==> src/rtl/pwm_timebase.sv <==
// pwm_timebase: prescaled up-counter time base feeding a PWM comparator.
// Period, compare and prescaler values sit behind shadow registers and move
// into the active set on an update event (counter wrap or software force).
module pwm_timebase #(
    parameter int WIDTH     = 16,
    parameter int PSC_WIDTH = 16
) (
    input  logic                 clk,
    input  logic                 rst,
    input  logic                 enable,
    input  logic                 preload_en,
    input  logic                 psc_wr,
    input  logic [PSC_WIDTH-1:0] psc_din,
    input  logic                 period_wr,
    input  logic [WIDTH-1:0]     period_din,
    input  logic                 compare_wr,
    input  logic [WIDTH-1:0]     compare_din,
    input  logic                 force_update,
    output logic [WIDTH-1:0]     cnt_out,
    output logic [WIDTH-1:0]     period_out,
    output logic [WIDTH-1:0]     compare_out,
    output logic                 enable_out,
    output logic                 update_evt
);

    localparam logic [PSC_WIDTH-1:0] PSC_ONE = {{(PSC_WIDTH-1){1'b0}}, 1'b1};
    localparam logic [WIDTH:0]       CNT_ONE = {{WIDTH{1'b0}}, 1'b1};

    logic [WIDTH-1:0]     cnt_q, cnt_d;
    logic [PSC_WIDTH-1:0] psc_cnt_q, psc_cnt_d;
    logic [WIDTH-1:0]     period_sh_q, period_sh_d;
    logic [WIDTH-1:0]     period_act_q, period_act_d;
    logic [WIDTH-1:0]     compare_sh_q, compare_sh_d;
    logic [WIDTH-1:0]     compare_act_q, compare_act_d;
    logic [PSC_WIDTH-1:0] psc_sh_q, psc_sh_d;
    logic [PSC_WIDTH-1:0] psc_act_q, psc_act_d;
    logic                 enable_q, enable_d;
    logic                 update_evt_q, update_evt_d;

    logic                 tick;
    logic                 wrap;
    logic                 update;
    logic [WIDTH:0]       cnt_inc;

    // Tick/wrap/update decode; increment kept one bit wider so period 2^WIDTH-1 cannot overflow
    always_comb begin
        tick    = enable && (psc_cnt_q == psc_act_q);
        cnt_inc = {1'b0, cnt_q} + CNT_ONE;
        wrap    = (period_act_q == '0) || (cnt_inc >= {1'b0, period_act_q});
        update  = (tick && wrap) || force_update;
    end

    // Prescaler and main counter next state; force clears both even while disabled
    always_comb begin
        cnt_d     = cnt_q;
        psc_cnt_d = psc_cnt_q;
        if (force_update) begin
            cnt_d     = '0;
            psc_cnt_d = '0;
        end else if (tick) begin
            psc_cnt_d = '0;
            cnt_d     = wrap ? '0 : cnt_inc[WIDTH-1:0];
        end else if (enable) begin
            psc_cnt_d = psc_cnt_q + PSC_ONE;
        end
    end

    // Shadow/active register next state; a write landing on an update bypasses the shadow
    always_comb begin
        period_sh_d   = period_wr  ? period_din  : period_sh_q;
        compare_sh_d  = compare_wr ? compare_din : compare_sh_q;
        psc_sh_d      = psc_wr     ? psc_din     : psc_sh_q;

        period_act_d  = period_act_q;
        if (period_wr && (update || !preload_en)) begin
            period_act_d = period_din;
        end else if (update) begin
            period_act_d = period_sh_q;
        end

        compare_act_d = compare_act_q;
        if (compare_wr && (update || !preload_en)) begin
            compare_act_d = compare_din;
        end else if (update) begin
            compare_act_d = compare_sh_q;
        end

        // Prescaler is always buffered: it only changes on an update
        psc_act_d = psc_act_q;
        if (update) begin
            psc_act_d = psc_wr ? psc_din : psc_sh_q;
        end

        enable_d     = enable;
        update_evt_d = update;
    end

    // State registers, all cleared asynchronously
    always_ff @(posedge clk or posedge rst) begin
        if (rst) begin
            cnt_q         <= '0;
            psc_cnt_q     <= '0;
            period_sh_q   <= '0;
            period_act_q  <= '0;
            compare_sh_q  <= '0;
            compare_act_q <= '0;
            psc_sh_q      <= '0;
            psc_act_q     <= '0;
            enable_q      <= 1'b0;
            update_evt_q  <= 1'b0;
        end else begin
            cnt_q         <= cnt_d;
            psc_cnt_q     <= psc_cnt_d;
            period_sh_q   <= period_sh_d;
            period_act_q  <= period_act_d;
            compare_sh_q  <= compare_sh_d;
            compare_act_q <= compare_act_d;
            psc_sh_q      <= psc_sh_d;
            psc_act_q     <= psc_act_d;
            enable_q      <= enable_d;
            update_evt_q  <= update_evt_d;
        end
    end

    assign cnt_out     = cnt_q;
    assign period_out  = period_act_q;
    assign compare_out = compare_act_q;
    assign enable_out  = enable_q;
    assign update_evt  = update_evt_q;

endmodule
==> config.mk <==
export PLATFORM = asap7
export DESIGN_NAME = pwm_timebase
export DESIGN_NICKNAME = d
export VERILOG_FILES = /design/src/rtl/pwm_timebase.sv
export SDC_FILE = /design/constraint.sdc
export NUM_CORES = 1
export LEC_CHECK = 0
export ABC_AREA = 1
export BUFFER_PORTS_ARGS = -buffer_cell BUFx2_ASAP7_75t_R
export CAP_MARGIN = 40
export CORE_AREA = 1 1 20.2 14.7
export CORNER = TC
export DETAILED_ROUTE_END_ITERATION = 16
export DIE_AREA = 0 0 21.2 15.7
export GPL_TIMING_DRIVEN = 1
export PLACE_DENSITY_LB_ADDON = 0.1
export SYNTH_ARGS = -nofsm -noshare
export SYNTH_HDL_FRONTEND = slang
export SYNTH_SLANG_ARGS = --single-unit
==> constraint.sdc <==
# times in ps, capacitances in fF
create_clock -name clk -period 490 [get_ports clk]
set_input_delay 73.5 -clock clk [delete_from_list [all_inputs] [get_ports clk]]
set_output_delay 73.5 -clock clk [all_outputs]
set_load 2 [all_outputs]
==> asap7_excerpts/config.mk <==
# Some lines of asap7/config.mk
# The design's config.mk overrides what is set with ?=.
export DONT_USE_CELLS          = *x1p*_ASAP7* *xp*_ASAP7*
export DONT_USE_CELLS          += SDF* ICG*
export MIN_ROUTING_LAYER       ?= M2
export MIN_CLK_ROUTING_LAYER   ?= M4
export MAX_ROUTING_LAYER       ?= M7
==> asap7_excerpts/tech.lef <==
# Some lines of asap7/lef/asap7_tech_1x_201209.lef
LAYER M1
  TYPE ROUTING ;
  DIRECTION VERTICAL ;
  PITCH 0.036 ;
  WIDTH 0.018 ;
END M1
LAYER M2
  TYPE ROUTING ;
  DIRECTION HORIZONTAL ;
  WIDTH 0.018 ;
  PITCH 0.045 0.036 ;
END M2
LAYER M3
  TYPE ROUTING ;
  DIRECTION VERTICAL ;
  PITCH 0.036 ;
  WIDTH 0.018 ;
END M3
LAYER M4
  TYPE ROUTING ;
  DIRECTION HORIZONTAL ;
  PITCH 0.048 ;
  WIDTH 0.024 ;
END M4
LAYER M5
  TYPE ROUTING ;
  DIRECTION VERTICAL ;
  PITCH 0.048 ;
  WIDTH 0.024 ;
END M5
LAYER M6
  TYPE ROUTING ;
  DIRECTION HORIZONTAL ;
  PITCH 0.064 ;
  WIDTH 0.032 ;
END M6
LAYER M7
  TYPE ROUTING ;
  DIRECTION VERTICAL ;
  PITCH 0.064 ;
  WIDTH 0.032 ;
  TYPE ROUTING ;
  DIRECTION VERTICAL ;
END M7
# Some lines of asap7/lef/asap7sc7p5t_28_R_1x_220121a.lef
SITE asap7sc7p5t
  CLASS CORE ;
  SIZE 0.054 BY 0.270 ;
END asap7sc7p5t
==> asap7_excerpts/setRC.tcl <==
# Some lines of asap7/setRC.tcl
# kohm/um and fF/um, for estimates until the routed wires are extracted.
set_layer_rc -layer M2 -resistance 4.62311E-02 -capacitance 1.84542E-01
set_layer_rc -layer M3 -resistance 3.63251E-02 -capacitance 1.53955E-01
set_layer_rc -layer M4 -resistance 2.03083E-02 -capacitance 1.89434E-01
set_layer_rc -layer M5 -resistance 1.93005E-02 -capacitance 1.71593E-01
set_layer_rc -layer M6 -resistance 1.18619E-02 -capacitance 1.76146E-01
set_layer_rc -layer M7 -resistance 1.25311E-02 -capacitance 1.47030E-01
set_wire_rc -signal -resistance 3.23151E-02 -capacitance 1.73323E-01
set_wire_rc -clock -resistance 5.13971E-02 -capacitance 1.44549E-01
==> asap7_excerpts/cells.lib <==
/* Excerpt of the cell library that the flow read, with its values unchanged. It holds, for a
   selection of cell families, the type with the most total area after synthesis of run 1. Some
   cells of the worst setup path after synthesis of run 1 are included. Delay tables are given for
   some arcs of that path. Where several tables fit an arc's edges, the slowest sets its delay;
   tables that set no delay on this path are left out. The other tables are samples, cut to their
   first index points. All files have the units and conditions of the first. Everything else is left
   out. */
/* asap7/lib/NLDM/asap7sc7p5t_AO_RVT_TT_nldm_211120.lib.gz */
library (asap7sc7p5t_AO_RVT_TT_nldm_211120) {
  delay_model : table_lookup;
  capacitive_load_unit (1,ff);
  leakage_power_unit : "1pW";
  time_unit : "1ps";
  voltage_unit : "1V";
  nom_temperature : 25;
  nom_voltage : 0.7;
  operating_conditions (PVT_0P7V_25C) {
    process : 1;
    temperature : 25;
    voltage : 0.7;
  }
  lu_table_template (delay_template_7x7_x1) {
    variable_1 : input_net_transition;
    variable_2 : total_output_net_capacitance;
  }
  cell (AO21x1_ASAP7_75t_R) {
    area : 0.08748;
    leakage_power () {
      value : 121.333;
    }
    pin (Y) {
      direction : output;
      function : "(A1 * A2) + (B)";
    }
    pin (A1) {
      direction : input;
      capacitance : 0.556025;
      rise_capacitance : 0.556025;
      fall_capacitance : 0.547479;
    }
    pin (A2) {
      direction : input;
      capacitance : 0.57002;
      rise_capacitance : 0.57002;
      fall_capacitance : 0.56961;
    }
    pin (B) {
      direction : input;
      capacitance : 0.570737;
      rise_capacitance : 0.56451;
      fall_capacitance : 0.570737;
    }
  }
  cell (AOI21x1_ASAP7_75t_R) {
    area : 0.11664;
    pin (Y) {
      direction : output;
      function : "(!A1 * !B) + (!A2 * !B)";
      timing () {
        related_pin : "B";
        timing_sense : negative_unate;
        timing_type : combinational;
        when : "(A1 * !A2)";
        cell_rise (delay_template_7x7_x1) {
          index_1 ("5, 10, 20, 40, 80, 160, 320");
          index_2 ("0.36, 0.72, 1.44, 2.88, 5.76, 11.52, 23.04");
          values ( \
            "8.80199, 10.2761, 13.1697, 18.8431, 30.0584, 52.3643, 96.8933", \
            "10.3047, 11.7541, 14.7002, 20.4118, 31.6265, 53.9589, 98.4339", \
            "13.0771, 14.8806, 17.9231, 23.5692, 34.8207, 57.2122, 101.641", \
            "16.8376, 19.17, 23.2923, 30.0869, 41.5055, 63.7484, 108.211", \
            "21.7051, 24.8988, 30.3837, 39.5375, 54.1464, 77.5279, 121.396", \
            "28.1571, 32.4026, 39.7459, 52.1511, 71.3536, 102.296, 149.052", \
            "36.7224, 42.3474, 52.0501, 68.4358, 94.4841, 135.466, 197.9" \
          );
        }
      }
    }
    pin (A1) {
      direction : input;
      capacitance : 1.11252;
      rise_capacitance : 1.09883;
      fall_capacitance : 1.11252;
    }
    pin (A2) {
      direction : input;
      capacitance : 0.963289;
      rise_capacitance : 0.963289;
      fall_capacitance : 0.962465;
    }
    pin (B) {
      direction : input;
      capacitance : 1.13437;
      rise_capacitance : 1.13437;
      fall_capacitance : 1.1324;
    }
  }
}
/* asap7/lib/NLDM/asap7sc7p5t_OA_RVT_TT_nldm_211120.lib.gz */
library (asap7sc7p5t_OA_RVT_TT_nldm_211120) {
  lu_table_template (delay_template_7x7_x1) {
    variable_1 : input_net_transition;
    variable_2 : total_output_net_capacitance;
  }
  cell (OAI21x1_ASAP7_75t_R) {
    area : 0.11664;
    leakage_power () {
      value : 140.085;
    }
    pin (Y) {
      direction : output;
      function : "(!A1 * !A2) + (!B)";
      timing () {
        related_pin : "A2";
        timing_sense : negative_unate;
        timing_type : combinational;
        cell_rise (delay_template_7x7_x1) {
          index_1 ("5, 10, 20, 40, 80, 160, 320");
          index_2 ("0.72, 1.44, 2.88, 5.76, 11.52, 23.04, 46.08");
          values ( \
            "10.3322, 13.1683, 18.7966, 29.9517, 52.2451, 96.7766, 185.788", \
            "11.6909, 14.5349, 20.1832, 31.3675, 53.6559, 98.1501, 187.188", \
            "14.1583, 17.2087, 22.8561, 34.0502, 56.3046, 100.952, 189.98", \
            "17.7709, 21.4119, 27.9083, 39.3948, 61.8334, 106.403, 195.057", \
            "22.9054, 27.3503, 35.5232, 49.1045, 72.5953, 117.166, 206.036", \
            "29.9966, 36.0839, 46.4939, 63.1631, 91.4179, 138.746, 228.205", \
            "40.5997, 48.6266, 61.9226, 83.4973, 119.041, 175.968, 270.975" \
          );
        }
      }
    }
    pin (A1) {
      direction : input;
      capacitance : 1.1124;
      rise_capacitance : 1.1124;
      fall_capacitance : 1.09705;
    }
    pin (A2) {
      direction : input;
      capacitance : 0.952497;
      rise_capacitance : 0.952497;
      fall_capacitance : 0.952422;
    }
    pin (B) {
      direction : input;
      capacitance : 1.25069;
      rise_capacitance : 1.24855;
      fall_capacitance : 1.25069;
    }
  }
}
/* asap7/lib/NLDM/asap7sc7p5t_SEQ_RVT_TT_nldm_220123.lib */
library (asap7sc7p5t_SEQ_RVT_TT_nldm_220123) {
  power_lut_template (passive_power_template_7x1) {
    variable_1 : input_transition_time;
  }
  cell (DFFASRHQNx1_ASAP7_75t_R) {
    area : 0.37908;
    leakage_power () {
      value : 288.555;
    }
    pin (QN) {
      direction : output;
      function : "IQN";
    }
    pin (CLK) {
      direction : input;
      capacitance : 0.462899;
      rise_capacitance : 0.462899;
      fall_capacitance : 0.461096;
      internal_power () {
        when : "(!D * !RESETN * !SETN * !QN)";
        rise_power (passive_power_template_7x1) {
          index_1 ("5, 10");
          values ( \
            "0.267014, 0.264108" \
          );
        }
      }
    }
    pin (D) {
      direction : input;
      capacitance : 0.561679;
      rise_capacitance : 0.561679;
      fall_capacitance : 0.558755;
    }
    pin (RESETN) {
      direction : input;
      capacitance : 0.73979;
      rise_capacitance : 0.73979;
      fall_capacitance : 0.737324;
    }
    pin (SETN) {
      direction : input;
      capacitance : 1.07945;
      rise_capacitance : 1.07724;
      fall_capacitance : 1.07945;
    }
    ff (IQN,IQNN) {
      clear : "!SETN";
      clocked_on : "CLK";
      next_state : "!D";
      preset : "!RESETN";
    }
  }
}
/* asap7/lib/NLDM/asap7sc7p5t_SIMPLE_RVT_TT_nldm_211120.lib.gz */
library (asap7sc7p5t_SIMPLE_RVT_TT_nldm_211120) {
  power_lut_template (power_template_7x7_x1) {
    variable_1 : input_transition_time;
    variable_2 : total_output_net_capacitance;
  }
  cell (NAND2x1_ASAP7_75t_R) {
    area : 0.08748;
    leakage_power () {
      value : 91.2355;
    }
    pin (Y) {
      direction : output;
      function : "(!A) + (!B)";
    }
    pin (A) {
      direction : input;
      capacitance : 0.990183;
      rise_capacitance : 0.990183;
      fall_capacitance : 0.953971;
    }
    pin (B) {
      direction : input;
      capacitance : 0.990331;
      rise_capacitance : 0.988843;
      fall_capacitance : 0.990331;
    }
  }
  cell (NOR2x1_ASAP7_75t_R) {
    area : 0.08748;
    leakage_power () {
      value : 82.0628;
    }
    pin (Y) {
      direction : output;
      function : "(!A * !B)";
      internal_power () {
        related_pin : "B";
        rise_power (power_template_7x7_x1) {
          index_1 ("5, 10");
          index_2 ("0.72, 1.44");
          values ( \
            "0.228081, 0.232551", \
            "0.22085, 0.227728" \
          );
        }
      }
    }
    pin (A) {
      direction : input;
      capacitance : 1.00136;
      rise_capacitance : 0.963743;
      fall_capacitance : 1.00136;
    }
    pin (B) {
      direction : input;
      capacitance : 1.01718;
      rise_capacitance : 1.01718;
      fall_capacitance : 1.01471;
    }
  }
}
# Use of the excerpt's cells after synthesis of run 1
[synth_cell_usage] cell="DFFASRHQNx1" count=130 area_um2=49.280
[synth_cell_usage] cell="NOR2x1" count=133 area_um2=11.635
[synth_cell_usage] cell="OAI21x1" count=82 area_um2=9.564
[synth_cell_usage] cell="AO21x1" count=72 area_um2=6.299
[synth_cell_usage] cell="NAND2x1" count=59 area_um2=5.161
[synth_cell_usage] cell="AOI21x1" count=24 area_um2=2.799
[synth_cell_usage] cell="other types (25)" count=316 area_um2=29.539
[synth_cell_usage] cell="total" count=816 area_um2=114.278

# Cell delays on the worst setup path before layout of run 1
# OpenSTA, ideal clock, no wires.
[synth_launch] path_type="register -> register" launch_clk_at_ps=0.0
[synth_path_arcs] cell="DFFASRHQNx1" pins="CLK->QN" edges="rise->rise" input_transition_ps=0.0 fanout=4 output_load_fF=4.01 cell_delay_ps=68.8
[synth_path_arcs] cell="NOR2x1" pins="A->Y" edges="rise->fall" input_transition_ps=48.7 fanout=5 output_load_fF=5.94 cell_delay_ps=41.2
[synth_path_arcs] cell="NAND2x2" pins="B->Y" edges="fall->rise" input_transition_ps=50.9 fanout=4 output_load_fF=5.34 cell_delay_ps=31.8
[synth_path_arcs] cell="NOR2x2" pins="B->Y" edges="rise->fall" input_transition_ps=36.6 fanout=3 output_load_fF=4.93 cell_delay_ps=23.4
[synth_path_arcs] cell="NAND3x2" pins="A->Y" edges="fall->rise" input_transition_ps=29.5 fanout=10 output_load_fF=12.70 cell_delay_ps=42.1
[synth_path_arcs] cell="NOR2x2" pins="B->Y" edges="rise->fall" input_transition_ps=73.2 fanout=3 output_load_fF=4.23 cell_delay_ps=29.2
[synth_path_arcs] cell="NAND2x2" pins="B->Y" edges="fall->rise" input_transition_ps=31.5 fanout=2 output_load_fF=2.18 cell_delay_ps=18.2
[synth_path_arcs] cell="NAND2x1" pins="A->Y" edges="rise->fall" input_transition_ps=19.5 fanout=4 output_load_fF=3.46 cell_delay_ps=19.1
[synth_path_arcs] cell="XOR2x2" pins="A->Y" edges="fall->rise" input_transition_ps=29.2 fanout=1 output_load_fF=1.18 cell_delay_ps=38.8
[synth_path_arcs] cell="NOR3x1" pins="C->Y" edges="rise->fall" input_transition_ps=11.9 fanout=1 output_load_fF=0.96 cell_delay_ps=15.0
[synth_path_arcs] cell="AOI21x1" pins="A2->Y" edges="fall->rise" input_transition_ps=17.2 fanout=8 output_load_fF=4.68 cell_delay_ps=29.0
[synth_path_arcs] cell="AOI21x1" pins="A1->Y" edges="rise->fall" input_transition_ps=47.2 fanout=2 output_load_fF=2.34 cell_delay_ps=24.2
[synth_path_arcs] cell="BUFx6f" pins="A->Y" edges="fall->fall" input_transition_ps=28.0 fanout=10 output_load_fF=7.86 cell_delay_ps=27.3
[synth_path_arcs] cell="AOI21x1" pins="B->Y" edges="fall->rise" input_transition_ps=14.1 fanout=8 output_load_fF=9.26 cell_delay_ps=46.5
[synth_path_arcs] cell="INVx4" pins="A->Y" edges="rise->fall" input_transition_ps=85.7 fanout=9 output_load_fF=8.57 cell_delay_ps=28.4
[synth_path_arcs] cell="OAI21x1" pins="A2->Y" edges="fall->rise" input_transition_ps=32.6 fanout=1 output_load_fF=0.56 cell_delay_ps=15.7
[synth_path_end] arrival_ps=498.7 required_time_ps=461.8 path_slack_ps=-37.0

==> summary.txt, run 1 <==
Status
  – Outcome: finished, final reports clean

Floorplan
  – DIE WIDTH: 21.2 um
  – Placement Rows: 50
  – Core area: 259 um^2
  – Initial Util: 44.2%
  – I/O pin total: 106
  – Die height: 15.7 um
  – Die ar.: 333 um^2

Drt
  – Routed wl M4: 183 um
  – Via count: 7,864
  – Final WL: 2350 um
  – Vias per cell: 6.69
  – Routed length on M2: 1100 um
  – Final ANT Viol Nets: 0
  – Drt first pass iters: 6
  – Iteration-0 DRC Markers: 225
  – DRC viols: 0
  – WL/cell: 1.99 um
  – DR WL M3: 992 um

Synthesis
  – Yosys cell types: 31
  – Netlist area before placement: 114 um^2
  – Post-synth top flop: DFFASRHQNx1
  – Post-synth top cells: NOR2x1, DFFASRHQNx1, INVx1, OAI21x1, AO21x1
  – Ys async rst share: 100%
  – Syn_area_per_cell: 0.140 um^2
  – Seq/Total Area, Yosys: 43.1%
  – Area leader, netlist: DFFASRHQNx1
  – Count leader, synth: NOR2x1
  – Post-synthesis register bit count: 130
  – Gate Count Post-Synth: 816
  – Top cells by area, synth: DFFASRHQNx1, NOR2x1, OAI21x1
  – Synth top area share: 43.1%
  – Number of synthesis warnings: 1

Critical path
  – Flop2flop setup slack: 13 ps
  – Reg2reg path depth: 18
  – CP Data Arrival Time: 541 ps
  – Kind of critical path: reg -> reg
  – R2r startpoint: cnt_out[0]
  – CP endpoint kind: flip-flop
  – Crit start category: flip-flop
  – R2r endpoint: psc_act_q[0]
  – CP max FO: 39
  – CP required: 554 ps

Pwr
  – P per Cell Area: 5830 nW/um^2
  – Leakage Power: 94.3 nW
  – VDD IR-drop max: 1.94 mV

Placement
  – Buffers on Ports: 105
  – Placed Cells: 1,125
  – Placer Congestion: 0.585
  – Dpl hpwl: 1760 um

Run
  – Max-cap violations: 0

Timing
  – RSZ-0062 raised after global routing: yes
  – Actual slew at the worst max-slew pin: 193 ps
  – Final setup skew: 5.39 ps
  – Final hold viol count: 0
  – Setup Total Neg Slack: 0 ps
  – Fmax: 2.10 GHz
  – Tmin final: 477 ps
  – Fin crit share: 97.4%
  – Final setup vio count: 0
  – Normalized max-slew margin: 39.8%
  – Max-slew violations: 0

Clock network
  – Clock latency on the worst-skew pair: 84 ps
  – CTS buffer count: 17
  – # clock sinks: 130
  – Clock Pin Slew Worst Setup and Hold Paths: 14 ps
  – CTS Buffer Depth: 2
  – CTS tree: done
  – Clock Root Buffer: BUFx4
  – H-tree depth: 4

Global route
  – GRT Overall Usage: 8.69%
  – Vias in the first global route: 7,097
  – First-pass GRT wire length: 3690 um
  – Remaining Overflow, GRT: 0
  – Largest net degree at the start of global routing: 69

Cells and area
  – Fin cells: 1,176
  – Ant. Diodes: 0
  – FILL cells: 1,444
  – Syn-to-layout area delta: 19.6%
  – Share of layout cells above drive strength 1: 24.2%
  – Nets: 1,119

Min path
  – Hold Path Class: in -> async
sequential cells by signal, indices dropped and copies added, names as in the netlist:
signal,count
cnt_out,16
compare_out,16
compare_sh_q,16
period_out,16
period_sh_q,16
psc_act_q,16
psc_cnt_q,16
psc_sh_q,16
enable_out,1
update_evt,1
layout make-up:
type / count / area, um^2 / share of cell area (%)
flip-flops and latches: 130 / 49.3 / 36.1
multi-input cells: 532 / 56.6 / 41.4
repair buffers: 158 / 12.8 / 9.39
well taps: 100 / 2.92 / 2.13
clock inverters: 2 / 0.175 / 0.128
tie cells: 130 / 5.69 / 4.16
clock buffers: 30 / 4.88 / 3.57
inverters: 94 / 4.30 / 3.15
power by group:
part	switching (mW)	leakage [nW]	internal (mW)	total (mW)
Combinational	0.108	65.8	0.0762	0.184
Clock	0.123	7.11	0.197	0.320
Sequential	0.0271	21.4	0.265	0.292
Total	0.258	94.3	0.539	0.797
placed cells by master (no fill, tap or decap), types with 11 or more instances in the layout:
cell type,n
NOR2x1,131
DFFASRHQNx1,130
TIEHIx1,130
BUFx2,114
INVx1,87
OAI21x1,82
AO21x1,72
NAND2x1,55
BUFx3,43
AND3x1,38
XOR2x2,28
AOI21x1,24
BUFx10,19
NAND3x1,17
AO32x1,15
AND2x2,14
AOI211x1,11
repair_timing:
action,CTS,global route
gates resized for setup,0,15
setup buffers,2,15
hold buffers,1,0
gates cloned,0,1
setup endpoints to repair,9,43
endpoints found under the hold margin,1,0
pin swaps,0,13
cell families after synthesis:
family	count (synthesis)	share of synthesized area [%]
compound gates	213	20.5
xor+xnor	29	4.08
buf+inv	153	7.63
flops	130	43.1
other cells	1	0.0383
simple gates	290	24.6
through the flow:
stage | setup WS (ps) | hold slack, ps | utilization [%] | total power [mW] | cell area [um^2]
CTS | 7.12 | 7.40 | 52.0 | 0.798 | 135
floorplan | -27.3 | 54.7 | - | 0.443 | 120
global placement | -0.311 | 57.1 | 50.0 | 0.476 | 129
finish | 12.9 | 10.0 | 52.8 | 0.797 | 137
global route | -6.44 | 4.15 | 52.8 | 0.825 | 137
detailed placement | -11.0 | 56.7 | 50.0 | 0.477 | 129
critical path, cell delays in order, from the launching register on:
cell and delay, ps:
DFFASRHQNx1 68, NOR2x2 26, BUFx6f 26, AND2x2 25, NAND2x1 13, OAI21x1 19, BUFx6f 24, BUFx3 17
AOI21x1 13, AOI21x1 14, AOI21x1 20, INVx1 14, NOR2x1 15, NOR2x1 13, OAI21x1 18, AOI21x1 20
BUFx10 34, NOR2x1 22, AO21x1 20
worst max-delay path by stage:
stage / startpoint / endpoint / slack [ps] / cells past startpoint
final: cnt_out[0] / psc_act_q[0] / 13 / 18
after floorplan: cnt_out[2] / period_out[2] / -27 / 16
after global placement: cnt_out[1] / period_out[9] / -0.3 / 17
after CTS: cnt_out[0] / psc_act_q[5] / 7 / 17
after detailed placement: cnt_out[1] / period_out[10] / -11 / 17
after global routing: cnt_out[0] / period_out[12] / -6 / 20
per-layer routing:
metal	global-route usage, %	share of wire, %	vias up
M1	-	-	3012
M2	23.0	47	4422
M3	14.5	42	357
M4	3.07	7.8	73
M5	2.50	3.2	0
M6	0	0	0
M7	0	0	-
Power figures use the tool's default switching activity.
==> run 2: changes to the inputs <==
CORE_AREA = 1 1 18.5 13.5   (was 1 1 20.2 14.7)
DIE_AREA = 0 0 19.5 14.5   (was 0 0 21.2 15.7)
==> summary.txt, run 2 (synthesis results as in run 1) <==
Status
  – Outcome: finished, final reports clean

Placement
  – Dpl hpwl: 1680 um
  – Placer Congestion: 0.569
  – Buffers on Ports: 105
  – Post-DP Area: 129 um^2

Cells and area
  – Syn-to-layout area delta: 18.2%
  – Ant. Diodes: 0
  – FILL cells: 1,218
  – Layout Utilization: 62.4%
  – Share of layout cells above drive strength 1: 22.7%
  – Most common cell after layout, fill and taps aside: NOR2x1
  – Nets: 1,105
  – Most frequent cells in the layout: NOR2x1, DFFASRHQNx1, TIEHIx1, BUFx2, INVx1
  – Non-Filler Cell Area, Final: 135 um^2

Pwr
  – P per Cell Area: 5940 nW/um^2
  – Switch share: 32.7%
  – Clock share of power: 41.0%
  – Sequential group share of total power: 36.4%
  – VDD IR-drop max: 2.83 mV
  – Leakage Power: 92.2 nW
  – Psw: 0.262 mW
  – Final Power: 0.802 mW
  – Internal power: 0.540 mW
  – Logic pwr share: 22.6%

Timing
  – Final setup vio count: 0
  – Actual slew at the worst max-slew pin: 193 ps
  – Hold slack: 10.3 ps
  – Max-slew violations: 0
  – Tmin final: 469 ps
  – Fmax: 2.13 GHz
  – Final setup skew: 5.79 ps
  – Fin crit share: 95.8%
  – Normalized max-slew margin: 39.8%
  – Final hold viol count: 0

Drt
  – Routed length on M2: 983 um
  – Final WL: 2260 um
  – Final ANT Viol Nets: 0
  – Drt first pass iters: 4
  – DR WL M3: 946 um
  – Vias per cell: 6.84
  – DRC viols: 0
  – WL/cell: 1.96 um
  – Via count: 7,888
  – Iteration-0 DRC Markers: 249
  – Routed wl M4: 263 um

Floorplan
  – DIE WIDTH: 19.5 um
  – Initial Util: 52.8%
  – I/O pin total: 106
  – Die height: 14.5 um
  – Placement Rows: 46
  – Die ar.: 283 um^2
  – Core area: 217 um^2

Critical path
  – CP Data Arrival Time: 532 ps
  – Worst setup path startpoint: cnt_out[2]
  – CP required: 552 ps
  – CP endpoint kind: flip-flop
  – Flop2flop setup slack: 21 ps
  – R2r startpoint: cnt_out[2]
  – Crit start category: flip-flop
  – CP max FO: 8
  – Kind of critical path: reg -> reg
  – Reg2reg path depth: 16

Clock network
  – # clock sinks: 130
  – CTS Buffer Depth: 2
  – Clock latency on the worst-skew pair: 85 ps
  – CTS buffer count: 17
  – CTS tree: done
  – Clock Pin Slew Worst Setup and Hold Paths: 15 ps
  – H-tree depth: 4
  – Clock Root Buffer: BUFx4

Global route
  – Vias in the first global route: 7,140
  – Largest net degree at the start of global routing: 84
  – Remaining Overflow, GRT: 0
  – GRT Overall Usage: 10.1%
  – First-pass GRT wire length: 3640 um

Min path
  – Worst hold start: compare_din[3]
  – Hold Path Stages: 2
  – Hold Path Class: in -> reg

Run
  – Max-cap violations: 0
[run 2: cell count changes in the layout (fill, tap and decap cells not counted), sizes merged]
| cell | previous run | this run |
|---|---|---|
| BUF | 188 | 169 |
| INV | 96 | 100 |
[run 2: what timing repair did]
action | in CTS | in global routing
resized for setup | 0 | 8
gates cloned | 0 | 0
setup buffers | 2 | 5
endpoints found under the hold margin | 1 | 0
hold buffers | 1 | 0
pin swaps | 0 | 5
endpoints found under the setup margin | 3 | 36
[run 2: per-stage QoR]
step                cells  setup TNS, ps  setup WS [ps]
floorplan             945           -331          -27.3
global placement     1114              0           8.14
detailed placement   1114         -0.461         -0.333
CTS                  1148              0           8.07
global route         1153         -0.710         -0.395
finish               1153              0           20.5
[run 2: final timing paths]
check / end
max: period_out[4]
min: compare_sh_q[3]
max reg2reg: period_out[4]
min reg2reg: compare_out[11]
max in group asynchronous: psc_cnt_q[4]
min in group asynchronous: compare_out[4]
[run 2: metal layers]
metal  global-route usage, %  share of wire [%]
M2                      27.0                 43
M3                      16.3                 42
M4                      4.21                 12
M5                      2.74                2.9
M6                         0                  0
M7                         0                  0
[run 2: cell type report]
cell class | instances | area, um^2 | area share, %
Clock buffer | 25 | 4.72 | 3.50
Multi-Input combinational cell | 532 | 56.4 | 41.7
Tap cell | 92 | 2.68 | 1.99
Inverter | 94 | 4.29 | 3.17
Tie cell | 130 | 5.69 | 4.21
Timing Repair Buffer | 144 | 11.6 | 8.57
Sequential cell | 130 | 49.3 | 36.5
Clock inverter | 6 | 0.510 | 0.378
[run 2: power groups by stage]
stage / Clock (mW) / Combinational (mW) / Sequential [mW]
after global routing: 0.344 / 0.192 / 0.294
after CTS: 0.333 / 0.180 / 0.292
final: 0.329 / 0.181 / 0.292
after detailed placement: 0 / 0.179 / 0.297
after global placement: 0 / 0.178 / 0.297
after floorplan: 0 / 0.152 / 0.291
[run 2: critical path, stage by stage, from the launching register on]
cell,delay [ps]
DFFASRHQNx1,68
NOR2x2,27
NAND3x1,29
NOR3x1,30
NAND2x1,25
BUFx3,25
NAND3x1,16
NAND2x1,23
INVx1,13
NAND2x1,19
NOR2x1,20
INVx1,16
AOI21x1,12
OAI21x1,44
BUFx6f,37
AOI211x1,21
OAI21x1,18
==> run 3: changes to the inputs <==
CELL_PAD_IN_SITES_DETAIL_PLACEMENT = 0   (was unset)
CELL_PAD_IN_SITES_GLOBAL_PLACEMENT = 2   (was unset)
CORE_AREA = 0.8 0.8 22.2 16.1   (was 1 1 18.5 13.5)
DIE_AREA = 0 0 23 16.9   (was 0 0 19.5 14.5)
==> summary.txt, run 3 (synthesis results as in run 1) <==
Status
  – Outcome: finished, final reports clean

Global route
  – Remaining Overflow, GRT: 0
  – Largest net degree at the start of global routing: 83
  – First-pass GRT wire length: 3890 um
  – GRT Overall Usage: 8.07%
  – Vias in the first global route: 7,175

Clock network
  – CTS tree: done
  – Clock latency on the worst-skew pair: 80 ps
  – CTS buffer count: 17
  – Clock Pin Slew Worst Setup and Hold Paths: 12 ps
  – H-tree depth: 4
  – # clock sinks: 130
  – CTS Buffer Depth: 2
  – Clock Root Buffer: BUFx8

Cells and area
  – Syn-to-layout area delta: 20.2%
  – Share of layout cells above drive strength 1: 23.2%
  – Ant. Diodes: 0
  – FILL cells: 1,737
  – Most common cell after layout, fill and taps aside: NOR2x1
  – Nets: 1,110
  – Fin cells: 1,177
  – Most frequent cells in the layout: NOR2x1, DFFASRHQNx1, TIEHIx1, BUFx2, INVx1

Critical path
  – Kind of critical path: reg -> reg
  – CP endpoint kind: flip-flop
  – Reg2reg path depth: 18
  – R2r startpoint: cnt_out[0]
  – R2r endpoint: compare_out[10]
  – Flop2flop setup slack: 18 ps
  – CP Data Arrival Time: 526 ps
  – CP required: 545 ps
  – Crit start category: flip-flop
  – CP max FO: 12

Timing
  – Fmax: 2.12 GHz
  – Max-slew violations: 0
  – Final setup vio count: 0
  – Final hold viol count: 0
  – Fin crit share: 96.3%
  – Hold slack: 16.8 ps
  – Normalized max-slew margin: 32.7%
  – Actual slew at the worst max-slew pin: 215 ps
  – Tmin final: 472 ps
  – Final setup skew: 8.37 ps

Pwr
  – Logic pwr share: 20.7%
  – Internal power: 0.606 mW
  – Psw: 0.278 mW
  – P per Cell Area: 6430 nW/um^2
  – Leakage Power: 94.9 nW
  – Final Power: 0.883 mW
  – Switch share: 31.4%
  – VDD IR-drop max: 2.66 mV
  – Clock share of power: 46.2%
  – Sequential group share of total power: 33.1%

Min path
  – Hold Path Class: in -> reg
  – Worst hold start: psc_din[2]
  – Hold Path End: psc_sh_q[2]
  – Hold Path Stages: 2

Drt
  – WL/cell: 2.10 um
  – DRC viols: 0
  – Vias per cell: 6.64
  – Via count: 7,815
  – Final WL: 2470 um
  – Drt first pass iters: 3
  – Iteration-0 DRC Markers: 200
  – DR WL M3: 1030 um
  – Routed length on M2: 1170 um
  – Final ANT Viol Nets: 0
  – Routed wl M4: 180 um

Floorplan
  – DIE WIDTH: 23 um
  – Placement Rows: 56
  – Die ar.: 389 um^2
  – I/O pin total: 106
  – Initial Util: 35.3%
  – Die height: 16.9 um
  – Core area: 323 um^2

Run
  – Max-cap violations: 0

Placement
  – Buffers on Ports: 105
  – Placed Cells: 1,144
  – Placer Congestion: 0.538
  – Dpl hpwl: 1830 um
## run 3: changes by cell type in the layout (fill, tap and decap cells not counted), sizes merged
cell / before / now
INV: 100 / 98
BUF: 169 / 175
## run 3: what timing repair did
action	in CTS	in global routing
gates resized for setup	0	6
hold endpoints to repair	0	1
setup buffers	0	2
setup endpoints to repair	0	12
hold buffers	0	1
## run 3: per-stage QoR
step	worst slack, ps	util [%]	instance area, um^2	TNS (ps)
after floorplan	-27.3	-	120	-331
after global placement	10.2	40.3	130	0
after detailed placement	8.08	40.3	130	0
after CTS	12.2	42.3	137	0
after global routing	-0.313	42.5	137	-0.313
final	18.4	42.5	137	0
## run 3: worst max-delay path by stage
stage                 endpoint  slack (ps)  depth (start not counted)       start
2_1_floorplan    period_out[2]         -27                         16  cnt_out[2]
3_3_place_gp   compare_out[15]          10                         17  cnt_out[1]
3_5_place_dp   compare_out[15]           8                         18  cnt_out[1]
4_1_cts        compare_out[10]          12                         18  cnt_out[1]
5_1_grt        compare_out[13]        -0.3                         19  cnt_out[0]
6_report       compare_out[10]          18                         18  cnt_out[0]
## run 3: layout make-up
type / count / area [um^2] / area share, %
clock inverter: 4 / 0.321 / 0.234
clock buffer: 26 / 6.27 / 4.57
timing repair buffer: 149 / 11.7 / 8.54
tie: 130 / 5.69 / 4.14
multi-input combinational: 532 / 56.5 / 41.1
tap: 112 / 3.27 / 2.38
inverter: 94 / 4.30 / 3.13
sequential: 130 / 49.3 / 35.9
## run 3: routing by layer
metal	global-route usage [%]	vias up	share of wire (%)
M7	0	-	0
M6	0	0	0
M5	2.67	0	3.3
M4	2.95	90	7.3
M3	13.2	325	42
M2	21.2	4408	48
M1	-	2992	-
## run 3: worst max-delay path: stages (launching register included)
cell and delay, ps:
DFFASRHQNx1 69, NOR2x2 24, BUFx3 29, AND2x2 25
NOR2x1 17, BUFx3 24, AND2x2 21, OAI21x1 15
OAI21x1 14, NOR2x1 18, NOR2x1 17, NOR2x1 16
NOR2x1 14, OAI21x1 17, AOI21x1 20, BUFx3 27
AOI21x1 22, INVx4 31, OAI21x1 20
## run 3: power groups by stage
stage	sequential (mW)	combinational (mW)	clock [mW]
global route	0.295	0.195	0.427
detailed placement	0.297	0.183	0
global placement	0.297	0.183	0
finish	0.292	0.183	0.408
CTS	0.293	0.184	0.415
floorplan	0.291	0.152	0
